===== src/rtl/armleocpu_ptw_if.sv =====
// Resolve handshake plus single-beat PTE read port of the Sv32 page table walker.
// The walker connects through the slave modport; the cache/memory side uses master.
interface armleocpu_ptw_if;
  logic        resolve_request;
  logic [19:0] resolve_virtual_address;
  logic [21:0] satp_ppn;
  logic        resolve_ack;
  logic        resolve_done;
  logic        resolve_pagefault;
  logic        resolve_accessfault;
  logic [21:0] resolve_physical_address;
  logic [7:0]  resolve_metadata;
  logic        mem_read;
  logic [33:0] mem_address;
  logic        mem_done;
  logic        mem_error;
  logic [31:0] mem_read_data;

  modport slave (
    input  resolve_request, resolve_virtual_address, satp_ppn,
    output resolve_ack, resolve_done, resolve_pagefault, resolve_accessfault,
    output resolve_physical_address, resolve_metadata,
    output mem_read, mem_address,
    input  mem_done, mem_error, mem_read_data
  );

  modport master (
    output resolve_request, resolve_virtual_address, satp_ppn,
    input  resolve_ack, resolve_done, resolve_pagefault, resolve_accessfault,
    input  resolve_physical_address, resolve_metadata,
    input  mem_read, mem_address,
    output mem_done, mem_error, mem_read_data
  );
endinterface


===== src/rtl/armleocpu_ptw.sv =====
// Sv32 hardware page table walker: up to two PTE reads per request, returns leaf PPN
// and PTE[7:0]; reports structural pagefaults and memory access faults/timeouts.
module armleocpu_ptw #(
  parameter int unsigned TIMEOUT_CYCLES = 0
) (
  input  logic            clk,
  input  logic            rst,
  armleocpu_ptw_if.slave  bus
);

  typedef enum logic [1:0] {IDLE, READ, RESPOND} state_t;

  state_t      state_q, state_d;
  logic        level_q, level_d;
  logic [9:0]  vpn0_q, vpn0_d;
  logic [31:0] cnt_q, cnt_d;
  logic [33:0] mem_address_q, mem_address_d;
  logic        pagefault_q, pagefault_d;
  logic        accessfault_q, accessfault_d;
  logic [21:0] phys_q, phys_d;
  logic [7:0]  meta_q, meta_d;

  logic [31:0] pte;
  logic        pte_v, pte_r, pte_w, pte_x;

  assign pte   = bus.mem_read_data;
  assign pte_v = pte[0];
  assign pte_r = pte[1];
  assign pte_w = pte[2];
  assign pte_x = pte[3];

  always_comb begin
    state_d       = state_q;
    level_d       = level_q;
    vpn0_d        = vpn0_q;
    cnt_d         = cnt_q;
    mem_address_d = mem_address_q;
    pagefault_d   = pagefault_q;
    accessfault_d = accessfault_q;
    phys_d        = phys_q;
    meta_d        = meta_q;
    unique case (state_q)
      IDLE: begin
        if (bus.resolve_request) begin
          vpn0_d        = bus.resolve_virtual_address[9:0];
          level_d       = 1'b1;
          cnt_d         = '0;
          mem_address_d = {bus.satp_ppn, 12'b0}
                        + {22'b0, bus.resolve_virtual_address[19:10], 2'b0};
          pagefault_d   = 1'b0;
          accessfault_d = 1'b0;
          phys_d        = '0;
          meta_d        = '0;
          state_d       = READ;
        end
      end
      READ: begin
        if (bus.mem_done) begin
          if (bus.mem_error) begin
            accessfault_d = 1'b1;
            phys_d        = '0;
            meta_d        = '0;
            state_d       = RESPOND;
          end else begin
            meta_d = pte[7:0];
            if (!pte_v || (!pte_r && pte_w)) begin
              pagefault_d = 1'b1;
              phys_d      = '0;
              state_d     = RESPOND;
            end else if (pte_r || pte_x) begin
              state_d = RESPOND;
              if (level_q && (pte[19:10] != 10'b0)) begin
                pagefault_d = 1'b1;
                phys_d      = '0;
              end else if (level_q) begin
                phys_d = {pte[31:20], vpn0_q};
              end else begin
                phys_d = pte[31:10];
              end
            end else if (level_q) begin
              // Pointer: keep mem_read high and present the L0 address next cycle
              mem_address_d = {pte[31:10], 12'b0} + {22'b0, vpn0_q, 2'b0};
              level_d       = 1'b0;
              cnt_d         = '0;
            end else begin
              pagefault_d = 1'b1;
              phys_d      = '0;
              state_d     = RESPOND;
            end
          end
        end else if ((TIMEOUT_CYCLES != 0) && (cnt_q == 32'(TIMEOUT_CYCLES - 1))) begin
          accessfault_d = 1'b1;
          phys_d        = '0;
          meta_d        = '0;
          state_d       = RESPOND;
        end else begin
          cnt_d = cnt_q + 32'd1;
        end
      end
      RESPOND: state_d = IDLE;
      default: state_d = IDLE;
    endcase
  end

  always_ff @(posedge clk) begin
    if (rst) begin
      state_q       <= IDLE;
      level_q       <= 1'b0;
      vpn0_q        <= '0;
      cnt_q         <= '0;
      mem_address_q <= '0;
      pagefault_q   <= 1'b0;
      accessfault_q <= 1'b0;
      phys_q        <= '0;
      meta_q        <= '0;
    end else begin
      state_q       <= state_d;
      level_q       <= level_d;
      vpn0_q        <= vpn0_d;
      cnt_q         <= cnt_d;
      mem_address_q <= mem_address_d;
      pagefault_q   <= pagefault_d;
      accessfault_q <= accessfault_d;
      phys_q        <= phys_d;
      meta_q        <= meta_d;
    end
  end

  always_comb begin
    bus.resolve_ack              = (state_q == IDLE) && bus.resolve_request;
    bus.resolve_done             = (state_q == RESPOND);
    bus.resolve_pagefault        = pagefault_q;
    bus.resolve_accessfault      = accessfault_q;
    bus.resolve_physical_address = phys_q;
    bus.resolve_metadata         = meta_q;
    bus.mem_read                 = (state_q == READ);
    bus.mem_address              = mem_address_q;
  end

endmodule

===== src/flat_wrapper.sv =====
// flat-port wrapper written by rule: the top's interface ports become plain ports
module armleocpu_ptw_flat 
#(
  parameter int unsigned TIMEOUT_CYCLES = 0
)
  (clk, rst, bus_resolve_request, bus_resolve_virtual_address, bus_satp_ppn, bus_resolve_ack, bus_resolve_done, bus_resolve_pagefault, bus_resolve_accessfault, bus_resolve_physical_address, bus_resolve_metadata, bus_mem_read, bus_mem_address, bus_mem_done, bus_mem_error, bus_mem_read_data);
  armleocpu_ptw_if bus_i ();
  input  logic clk;
  input  logic rst;
  input wire logic [$bits(bus_i.resolve_request)-1:0] bus_resolve_request;
  input wire logic [$bits(bus_i.resolve_virtual_address)-1:0] bus_resolve_virtual_address;
  input wire logic [$bits(bus_i.satp_ppn)-1:0] bus_satp_ppn;
  output wire logic [$bits(bus_i.resolve_ack)-1:0] bus_resolve_ack;
  output wire logic [$bits(bus_i.resolve_done)-1:0] bus_resolve_done;
  output wire logic [$bits(bus_i.resolve_pagefault)-1:0] bus_resolve_pagefault;
  output wire logic [$bits(bus_i.resolve_accessfault)-1:0] bus_resolve_accessfault;
  output wire logic [$bits(bus_i.resolve_physical_address)-1:0] bus_resolve_physical_address;
  output wire logic [$bits(bus_i.resolve_metadata)-1:0] bus_resolve_metadata;
  output wire logic [$bits(bus_i.mem_read)-1:0] bus_mem_read;
  output wire logic [$bits(bus_i.mem_address)-1:0] bus_mem_address;
  input wire logic [$bits(bus_i.mem_done)-1:0] bus_mem_done;
  input wire logic [$bits(bus_i.mem_error)-1:0] bus_mem_error;
  input wire logic [$bits(bus_i.mem_read_data)-1:0] bus_mem_read_data;
  assign bus_i.resolve_request = bus_resolve_request;
  assign bus_i.resolve_virtual_address = bus_resolve_virtual_address;
  assign bus_i.satp_ppn = bus_satp_ppn;
  assign bus_resolve_ack = bus_i.resolve_ack;
  assign bus_resolve_done = bus_i.resolve_done;
  assign bus_resolve_pagefault = bus_i.resolve_pagefault;
  assign bus_resolve_accessfault = bus_i.resolve_accessfault;
  assign bus_resolve_physical_address = bus_i.resolve_physical_address;
  assign bus_resolve_metadata = bus_i.resolve_metadata;
  assign bus_mem_read = bus_i.mem_read;
  assign bus_mem_address = bus_i.mem_address;
  assign bus_i.mem_done = bus_mem_done;
  assign bus_i.mem_error = bus_mem_error;
  assign bus_i.mem_read_data = bus_mem_read_data;
  armleocpu_ptw #(.TIMEOUT_CYCLES(TIMEOUT_CYCLES)) u_core (.clk(clk), .rst(rst), .bus(bus_i));
endmodule

===== config.mk =====
export PLATFORM = ihp-sg13g2
export DESIGN_NAME = armleocpu_ptw_flat
export DESIGN_NICKNAME = d
export VERILOG_FILES = /design/src/rtl/armleocpu_ptw_if.sv /design/src/rtl/armleocpu_ptw.sv /design/src/flat_wrapper.sv
export SDC_FILE = /design/constraint.sdc
export NUM_CORES = 1
export LEC_CHECK = 0
export BUFFER_PORTS_ARGS = -buffer_cell sg13g2_buf_2
export CAP_MARGIN = 5
export CELL_PAD_IN_SITES_DETAIL_PLACEMENT = 1
export CELL_PAD_IN_SITES_GLOBAL_PLACEMENT = 1
export CORE_MARGIN = 22
export CORE_UTILIZATION = 42
export CTS_CLUSTER_DIAMETER = 200
export DETAILED_ROUTE_END_ITERATION = 8
export HOLD_SLACK_MARGIN = 0.12
export PLACE_DENSITY = 0.95
export SETUP_SLACK_MARGIN = 0.2
export SYNTH_ARGS = -nofsm -noshare
export SYNTH_HDL_FRONTEND = slang
export SYNTH_SLANG_ARGS = --single-unit

===== constraint.sdc =====
create_clock -name clk -period 2 [get_ports clk]
set_input_delay 0.2 -clock clk [delete_from_list [all_inputs] [get_ports clk]]
set_output_delay 0.2 -clock clk [all_outputs]
set_load 0.01 [all_outputs]

==> results.toml, run 1 <==
[final_layout]
fillCellCount = 1156
design.final.nets = 821
area_of_combinational_cells_with_multiple_inputs_um2 = 2800
antenna-diode-count = 0
layout-area-overhead-vs-synth_pct = 41.6
final-seq-area_um2 = 3770
layout.cells.most_common_list = "sg13g2_buf_2, sg13g2_dfrbpq_1, sg13g2_tiehi"
layout-drive-gt1-share_pct = 22.2
most_common_library_cell_in_the_layout_ignoring_fill_and_taps = "sg13g2_buf_2"

[yosys]
synthesized_flop_and_latch_total = 77
synth.yosys.seq_area_share_pct = 54.2
synth.lib_cells_used.distinct = 23
yosys_warnings = 1
synth_cells = 456
mappedNetlistArea_um2 = 6960
synth.avg_cell_area_um2 = 15.3
synth-main-ff-cell = "sg13g2_dfrbpq_1"

[setup_path]
crit_fanout = 8
critical-path-max-stage-delay_ps = 260
worst-endpoint-arrival_ps = 1870
r2r_cells = 7
r2r_start = "u_core.state_q[0]$_SDFFE_PP0P_"
path_class = "flip-flop to flip-flop"
crit_chain = "buf_1 -> mux2_1 -> nand2_1 -> nor4_1 -> nand2_1 -> buf_1 -> o21ai_1"
critical_path_buf_inv_count = 2
timing.critical_path.required_ps = 2190
r2r_end = "u_core.bus.resolve_physical_address[12]$_SDFFE_PP0P_"
cp_slowest_cell = "sg13g2_nand2_1"
critPathCaptureType = "flip-flop"
timing.critical_path.from_type = "flip-flop"
timing.critical_path.max_delay_family = "simple AND/OR/NAND/NOR gates"
reg2reg_slack_ps = 320

[global_route]
gr-usage-metal2_pct = 27.9
grt_max_degree = 17
use_metal4_pct = 0.592
grt_util_all_layers_pct = 9.87
global_route.overflow_total = 0
grt_first_pass_wirelength_um = 32000
vias_in_the_first_global_route = 4366
globalRoute.busiestLayer = "Metal2"
antenna_violations_before_repair = 0
metal3_usage_pct = 12.9

[clock_network]
cts_tree = "done"
tritoncts.num_buffers = 17
clkLatencyLatePin_ps = 330
clk_transition_reported_paths_ps = 40
cts.root.buffer_cell = "sg13g2_buf_4"
cts_htree_levels = 4
clock_sink_count = 77
max-clock-path-buffers = 2

[hold_path]
worstHoldEndpoint = "u_core.bus.resolve_physical_address[9]$_SDFFE_PP0P_"
timing.hold.worst.class = "primary input to flip-flop"
holdCritStartpoint = "bus_mem_read_data[19]"
min_delay_path_depth = 4

[drt]
antenna_violating_nets_post_route = 0
vias = 4173
drt_pass1_iterations = 4
drt-total-wl_um = 21400
drt_iter0_drc = 272
viasPerCell = 5.62
post_drt_wl_per_cell_um = 28.9
drc = 0

[floorplan]
floorplan.io_pins = 148
initial_utilization_pct = 43.4
fp.dieArea_um2 = 29800
row_count = 33
tap_cells = 0
core-area_um2 = 16000
die_width_um = 173
die_h_um = 173

[run]
cap_violations = 0

[sta]
finalHoldViolations = 0
holdWs_ps = 152
rsz0062_at_grt = "false"
tns_ps = 0
tightest_slew_ps = 412
finalCritPeriodShare_pct = 84.1
finalSetupViolations = 0
finClkSkew_ps = 6.12
worst_slew_margin_rel_pct = 83.6
slew_viol_final = 0
achievable-frequency_ghz = 0.594
max_fanout_violation_count = 1
post-route-min-period_ps = 1680

[placement]
post-dp-hpwl_um = 16400
routabilityCongestion = 0.516
port_buffers = 143

[power_and_ir_drop]
total_leakage_power_nw = 361
vdd_ir_drop_max_mv = 5.21
post-layout-total-power_mw = 3.83
power-per-cell-area_nw_per_um2 = 389

[status]
run_status = "complete, but fails checks"
failed_checks = "max-fanout violations"
[routing by layer]
metal	part of all wire, %	wire length (um)
Metal2	59	12600
Metal3	37	7910
Metal4	4.5	968
Metal5	0	0
[cell type report]
type / instances / share of cell area, %
Clock buffer: 17 / 3.97
Clock inverter: 3 / 0.166
Inverter: 16 / 0.901
Multi-Input combinational cell: 326 / 28.4
Sequential cell: 77 / 38.2
Tie cell: 79 / 5.81
Timing Repair Buffer: 225 / 22.5
[cells by family after synthesis]
group | synth area share (%)
and+or+nand+nor | 23.9
DFF | 54.2
other | 0.208
muxes | 0.261
buffers and inverters | 5.42
AOI/OAI and AO/OA | 16.0
[power breakdown]
group / internal, mW / switching, mW
clock: 0.607 / 0.427
sequential: 2.21 / 0.0408
combinational: 0.248 / 0.298
[worst reg2reg max path, stage by stage (launching register included)]
cell and delay [ps]:
sg13g2_dfrbpq_1 220, sg13g2_buf_1 160, sg13g2_mux2_1 160, sg13g2_nand2_1 170, sg13g2_nor4_1 180, sg13g2_nand2_1 260
sg13g2_buf_1 230, sg13g2_o21ai_1 170
[stage by stage]
stage               cells  setup WS [ps]  util, %  cell area (um^2)
global placement      686            451     55.3              8870
detailed placement    686            394     55.3              8870
global route          743            184     61.5              9860
finish                743            317     61.5              9860
floorplan             533            833        -              7520
CTS                   740            316     61.3              9840
[synthesized netlist by cell type (4+ instances only)]
| cell type | count | area [um^2] |
|---|---|---|
| sg13g2_dfrbpq_1 | 77 | 3770 |
| sg13g2_nand2_1 | 68 | 494 |
| sg13g2_a21oi_1 | 63 | 572 |
| sg13g2_o21ai_1 | 57 | 517 |
| sg13g2_nor2b_1 | 45 | 408 |
| sg13g2_nor2_1 | 39 | 283 |
| sg13g2_buf_1 | 29 | 210 |
| sg13g2_nand2b_1 | 24 | 218 |
| sg13g2_inv_1 | 16 | 87.1 |
| sg13g2_nand3_1 | 10 | 90.7 |
| sg13g2_nor3_1 | 6 | 54.4 |
| sg13g2_nor4_1 | 4 | 43.5 |
[worst max-delay path by stage]
stage,startpoint,to,slack (ps),depth (start not counted)
final,u_core.state_q[0]$_SDFFE_PP0P_,u_core.bus.resolve_physical_address[12]$_SDFFE_PP0P_,320,7
after CTS,u_core.state_q[0]$_SDFFE_PP0P_,bus_resolve_ack,320,6
after floorplan,u_core.state_q[0]$_SDFFE_PP0P_,u_core.bus.resolve_physical_address[2]$_SDFFE_PP0P_,830,7
after detailed placement,u_core.state_q[0]$_SDFFE_PP0P_,u_core.bus.resolve_physical_address[7]$_SDFFE_PP0P_,390,7
after global placement,u_core.state_q[0]$_SDFFE_PP0P_,u_core.bus.mem_address[18]$_SDFFE_PP0P_,450,8
after global routing,u_core.state_q[0]$_SDFFE_PP0P_,u_core.bus.resolve_physical_address[12]$_SDFFE_PP0P_,180,7
[sequential cells by signal, indices dropped and copies added, names as in the netlist]
register / cells
u_core.bus.mem_address: 32
u_core.bus.resolve_accessfault: 1
u_core.bus.resolve_metadata: 8
u_core.bus.resolve_pagefault: 1
u_core.bus.resolve_physical_address: 22
u_core.level_q: 1
u_core.state_q: 2
u_core.vpn0_q: 10
[what timing repair did]
item / CTS / global route
gates resized for setup: 0 / 1
setup buffers: 0 / 3
hold buffers: 34 / 0
endpoints found under the hold margin: 30 / 0
endpoints found under the setup margin: 0 / 2
(Power assumes the default switching activity.)
==> inputs of run 2 (changes only) <==
- CORE_UTILIZATION: 42 -> 35
- PLACE_DENSITY: 0.95 -> 0.87
- clock period: 2 -> 1.4 ns (I/O delays scaled with it)
==> run 2 against run 1 <==
  * The flow still finishes with violations (max-fanout violations)
  * Critical endpoint is now u_core.bus.resolve_physical_address[4]$_SDFFE_PP0P_
  * Highest routed layer unchanged
  * Clock skew fell by 1.2 ps
  * Combinational power rose by 56%
  * Count of clock-buffer cells in the layout did not move
  * Maximum frequency rose by 38%
==> results.toml, run 2 (same netlist as run 1, synthesis figures left out) <==
[floorplan]
floorplan.io_pins = 148
die_h_um = 185
initial_utilization_pct = 35.4
die_width_um = 185
row_count = 37
core-area_um2 = 19700
tap_cells = 0
fp.dieArea_um2 = 34200

[run]
cap_violations = 0

[sta]
tightest_slew_ps = 251
finalSetupViolations = 0
post-route-min-period_ps = 1220
slew_viol_final = 0
achievable-frequency_ghz = 0.819
rsz0062_at_grt = "true"
holdWs_ps = 140
finClkSkew_ps = 4.90
worst_slew_margin_rel_pct = 90.0
finalHoldViolations = 0
max_fanout_violation_count = 1
finalCritPeriodShare_pct = 87.2

[hold_path]
timing.hold.worst.class = "primary input to flip-flop"
worstHoldEndpoint = "u_core.bus.resolve_physical_address[7]$_SDFFE_PP0P_"
holdCritStartpoint = "bus_mem_read_data[17]"
min_delay_path_depth = 4

[final_layout]
most_common_library_cell_in_the_layout_ignoring_fill_and_taps = "sg13g2_buf_2"
area_of_combinational_cells_with_multiple_inputs_um2 = 2910
fillCellCount = 1392
layout.cells.most_common_list = "sg13g2_buf_2, sg13g2_tiehi, sg13g2_dfrbpq_1"
layout-drive-gt1-share_pct = 29.1
design.final.nets = 830
largest_reg_flops = 32
final_core_util_pct = 54.4
layout-area-overhead-vs-synth_pct = 53.6
antenna-diode-count = 0
final-seq-area_um2 = 3770

[drt]
antenna_violating_nets_post_route = 0
vias = 3963
post_drt_wl_per_cell_um = 27.6
drc = 0
drt_pass1_iterations = 4
drt-total-wl_um = 20700
drt_iter0_drc = 210
viasPerCell = 5.27

[setup_path]
timing.critical_path.required_ps = 1560
crit_chain = "nor2b_2 -> nand4_1 -> o21ai_1 -> buf_8 -> buf_16 -> nand2_2 -> o21ai_1"
worst-endpoint-arrival_ps = 1380
reg2reg_slack_ps = 180
crit_fanout = 8
r2r_cells = 7
critical-path-max-stage-delay_ps = 220
timing.critical_path.max_delay_family = "simple AND/OR/NAND/NOR gates"
r2r_end = "u_core.bus.resolve_physical_address[4]$_SDFFE_PP0P_"
worst_path_most_repeated_cell = "sg13g2_o21ai_1"
path_class = "flip-flop to flip-flop"
critical_path_buf_inv_count = 2
timing.critical_path.from_type = "flip-flop"
cp_slowest_cell = "sg13g2_o21ai_1"
r2r_start = "u_core.state_q[0]$_SDFFE_PP0P_"
critPathCaptureType = "flip-flop"

[placement]
routabilityCongestion = 0.538
post-dp-hpwl_um = 16200
port_buffers = 143

[power_and_ir_drop]
vdd_ir_drop_max_mv = 8.22
post-layout-total-power_mw = 6.53
total_leakage_power_nw = 557
power-per-cell-area_nw_per_um2 = 610

[clock_network]
cts_htree_levels = 4
clock_sink_count = 77
cts_tree = "done"
cts.root.buffer_cell = "sg13g2_buf_8"
clk_transition_reported_paths_ps = 30
tritoncts.num_buffers = 17
max-clock-path-buffers = 2
clkLatencyLatePin_ps = 300

[global_route]
grt_first_pass_wirelength_um = 30400
vias_in_the_first_global_route = 4210
grt_util_all_layers_pct = 8.12
global_route.overflow_total = 0
antenna_violations_before_repair = 0
grt_max_degree = 17

[status]
failed_checks = "max-fanout violations"
run_status = "complete, but fails checks"
==> run 2: changes by cell type in the layout (fill, tap and decap cells not counted), sizes merged <==
cell | previous run | this run
buf | 208 | 219
dlygate4sd3 | 34 | 32
==> run 2: routing by layer <==
layer	track usage, %	wire length, um
Metal2	23.1	12300
Metal3	10.7	7850
Metal4	0.120	586
Metal5	0	0
==> run 2: power breakdown <==
part           switching (mW)  internal, mW
clock                   0.736          1.71
combinational           0.436         0.416
sequential             0.0590          3.17
total                    1.23          5.30
==> run 2: worst register-to-register path, stage by stage (launching register included) <==
cell             delay (ps)
sg13g2_dfrbpq_2         210
sg13g2_nor2b_2          120
sg13g2_nand4_1          210
sg13g2_o21ai_1          220
sg13g2_buf_8            150
sg13g2_buf_16            90
sg13g2_nand2_2           60
sg13g2_o21ai_1           50
==> run 2: how the worst max path moves through the flow <==
stage	endpoint	cells past startpoint	startpoint	slack (ps)
5_1_grt	u_core.bus.resolve_physical_address[7]$_SDFFE_PP0P_	7	u_core.state_q[0]$_SDFFE_PP0P_	80
4_1_cts	u_core.bus.resolve_physical_address[4]$_SDFFE_PP0P_	8	u_core.state_q[0]$_SDFFE_PP0P_	200
2_1_floorplan	u_core.bus.resolve_physical_address[2]$_SDFFE_PP0P_	7	u_core.state_q[0]$_SDFFE_PP0P_	230
6_report	u_core.bus.resolve_physical_address[4]$_SDFFE_PP0P_	7	u_core.state_q[0]$_SDFFE_PP0P_	180
3_3_place_gp	u_core.bus.resolve_physical_address[20]$_SDFFE_PP0P_	6	u_core.state_q[0]$_SDFFE_PP0P_	60
3_5_place_dp	u_core.bus.resolve_physical_address[4]$_SDFFE_PP0P_	6	u_core.state_q[0]$_SDFFE_PP0P_	-20
==> run 2: metrics by stage <==
stage               cell area, um^2  TNS, ps  std cells  setup slack [ps]
detailed placement             8940    -60.3        690             -20.4
CTS                           10300        0        747               199
global placement               8940        0        690              59.8
finish                        10700        0        752               179
floorplan                      7520        0        533               233
global route                  10700        0        752              83.2
==> run 2: repair_timing <==
item                                    4_1_cts  5_1_grt
pin swaps                                     2       14
endpoints found under the setup margin       56       57
setup buffers                                 5        5
hold endpoints to repair                     31        0
hold buffers                                 32        0
gates resized for setup                      17       56
gates cloned                                  0        0
==> run 2: final cells by class <==
type / instances / share of cell area [%]
clock inverter: 3 / 0.153
tie: 79 / 5.36
timing repair buffer: 234 / 24.1
sequential: 77 / 35.3
clock buffer: 17 / 7.00
inverter: 16 / 0.848
multi-input combinational: 326 / 27.2
==> inputs of run 3 (changes only) <==
- MAX_ROUTING_LAYER: unset -> Metal4
- RECOVER_POWER: unset -> 50
==> run 3 against run 2 <==
  * The flow still finishes with violations (max-fanout violations)
  * Largest power group unchanged
  * Sequential share of layout area up 1.2 points
  * Combinational power fell by 6.7%
  * Hold slack lost 9.2 ps
==> results.toml, run 3 (same netlist as run 1, synthesis figures left out) <==
[status]
run_status = "complete, but fails checks"
failed_checks = "max-fanout violations"

[drt]
drt-total-wl_um = 20300
drt_iter0_drc = 270
viasPerCell = 5.27
drc = 0
drt_pass1_iterations = 4
post_drt_wl_per_cell_um = 27.1
antenna_violating_nets_post_route = 0
vias = 3952

[setup_path]
critPathCaptureType = "flip-flop"
crit_chain = "nor2b_1 -> nand4_1 -> o21ai_1 -> buf_4 -> buf_2 -> nand2_1 -> o21ai_1"
timing.critical_path.max_delay_family = "simple AND/OR/NAND/NOR gates"
cp_slowest_cell = "sg13g2_dfrbpq_1"
crit_fanout = 5
path_class = "flip-flop to flip-flop"
timing.critical_path.required_ps = 1560
worst-endpoint-arrival_ps = 1410
critical_path_buf_inv_count = 2
critical-path-max-stage-delay_ps = 220
worst_path_most_repeated_cell = "sg13g2_o21ai_1"
timing.critical_path.from_type = "flip-flop"

[final_layout]
most_common_library_cell_in_the_layout_ignoring_fill_and_taps = "sg13g2_buf_1"
design_area_um2 = 10300
design.final.nets = 828
layout.cells.most_common_list = "sg13g2_buf_1, sg13g2_buf_2, sg13g2_dfrbpq_1, sg13g2_tiehi, sg13g2_nand2_1"
layout-drive-gt1-share_pct = 18.0
layout-area-overhead-vs-synth_pct = 48.4
finalNonFillerCells = 750
largest_reg_flops = 32
antenna-diode-count = 0

[sta]
holdWs_ps = 131
layout_setup_ws_ps = 150
finalSetupViolations = 0
achievable-frequency_ghz = 0.800
finalCritPeriodShare_pct = 89.3
max_fanout_violation_count = 1
rsz0062_at_grt = "true"
finalHoldViolations = 0
post-route-min-period_ps = 1250
tightest_slew_ps = 251
worst_slew_margin_rel_pct = 90.0
slew_viol_final = 0
finClkSkew_ps = 3.39

[power_and_ir_drop]
power-per-cell-area_nw_per_um2 = 625
total_leakage_power_nw = 567
p_switching_mw = 1.21
power.clock.fraction_pct = 37.8
power_frac_comb_pct = 12.3
vdd_ir_drop_max_mv = 4.97
post-layout-total-power_mw = 6.46
p_int_mw = 5.25
power.share.switching_pct = 18.7
p_seq_share_pct = 49.9

[floorplan]
floorplan.io_pins = 148
tap_cells = 0
core-area_um2 = 19700
die_h_um = 185
initial_utilization_pct = 35.4
row_count = 37
die_width_um = 185
fp.dieArea_um2 = 34200

[placement]
port_buffers = 143
post-dp-hpwl_um = 16200
postPlaceCellArea_um2 = 8940
routabilityCongestion = 0.668
dp_slack_ps = -20.4
placedCellCount = 690

[clock_network]
tritoncts.num_buffers = 17
clkLatencyLatePin_ps = 290
cts_htree_levels = 4
clk_transition_reported_paths_ps = 30
max-clock-path-buffers = 2
clock_sink_count = 77
cts.root.buffer_cell = "sg13g2_buf_8"
cts_tree = "done"

[global_route]
global_route.overflow_total = 0
vias_in_the_first_global_route = 4239
grt_util_all_layers_pct = 11.3
grt_first_pass_wirelength_um = 30600
grt_max_degree = 17
antenna_violations_before_repair = 0

[hold_path]
timing.hold.worst.class = "primary input to flip-flop"

[run]
cap_violations = 0
run 3: cell count changes in the layout (fill, tap and decap cells not counted), moves of 2 or more:
cell and change:
sg13g2_buf_8 -2, sg13g2_buf_4 +3, sg13g2_buf_2 -62, sg13g2_buf_16 -4, sg13g2_buf_1 +63, sg13g2_nand2_2 -16, sg13g2_nand2_1 +16
run 3: worst paths after layout:
kind                                                   startpoint                                              endpoint  slack, ps  depth (start not counted)
max                                u_core.state_q[0]$_SDFFE_PP0P_  u_core.bus.resolve_physical_address[10]$_SDFFE_PP0P_        150                          7
min                                         bus_mem_read_data[18]   u_core.bus.resolve_physical_address[8]$_SDFFE_PP0P_        130                          4
max reg2reg                        u_core.state_q[0]$_SDFFE_PP0P_  u_core.bus.resolve_physical_address[10]$_SDFFE_PP0P_        150                          7
min reg2reg  u_core.bus.resolve_physical_address[11]$_SDFFE_PP0P_  u_core.bus.resolve_physical_address[11]$_SDFFE_PP0P_        280                          2
run 3: per-stage QoR:
step                TNS [ps]  utilization (%)
global placement           0             45.4
CTS                        0             52.5
finish                     0             52.6
global route               0             52.6
floorplan                  0                -
detailed placement     -60.3             45.4
run 3: final cells by class:
type	count	area, um^2
Clock buffer	17	749
Clock inverter	3	16.3
Fill cell	1437	9330
Inverter	16	90.7
Multi-Input combinational cell	326	2840
Sequential cell	77	3770
Tie cell	79	573
Timing Repair Buffer	232	2290
run 3: power by group through the flow:
stage	clock network [mW]	registers (mW)	logic (mW)
after global routing	2.58	3.24	0.888
after global placement	0	3.24	0.688
after detailed placement	0	3.25	0.712
after floorplan	0	3.26	0.375
final	2.44	3.22	0.796
after CTS	2.49	3.23	0.787
run 3: metal layers:
layer | vias to the layer above | track usage, % | wire [um]
Metal3 | 67 | 10.8 | 7840
Metal5 | - | - | 0
Metal4 | 0 | 0.120 | 456
Metal2 | 1819 | 23.1 | 12000
Metal1 | 2066 | - | -
run 3: repair_timing:
| action | in CTS | in global routing |
|---|---|---|
| resized for setup | 17 | 29 |
| hold endpoints to repair | 31 | 0 |
| setup endpoints to repair | 56 | 57 |
| pin swaps | 2 | 7 |
| hold buffers | 32 | 0 |
| setup buffers | 5 | 3 |
run 3: tightest hold or removal path, delay by kind of cell:
| family | cells | cell delay [ps] |
|---|---|---|
| compound gates | 2 | 100 |
| buf+inv | 1 | 70 |
| simple gates | 1 | 80 |
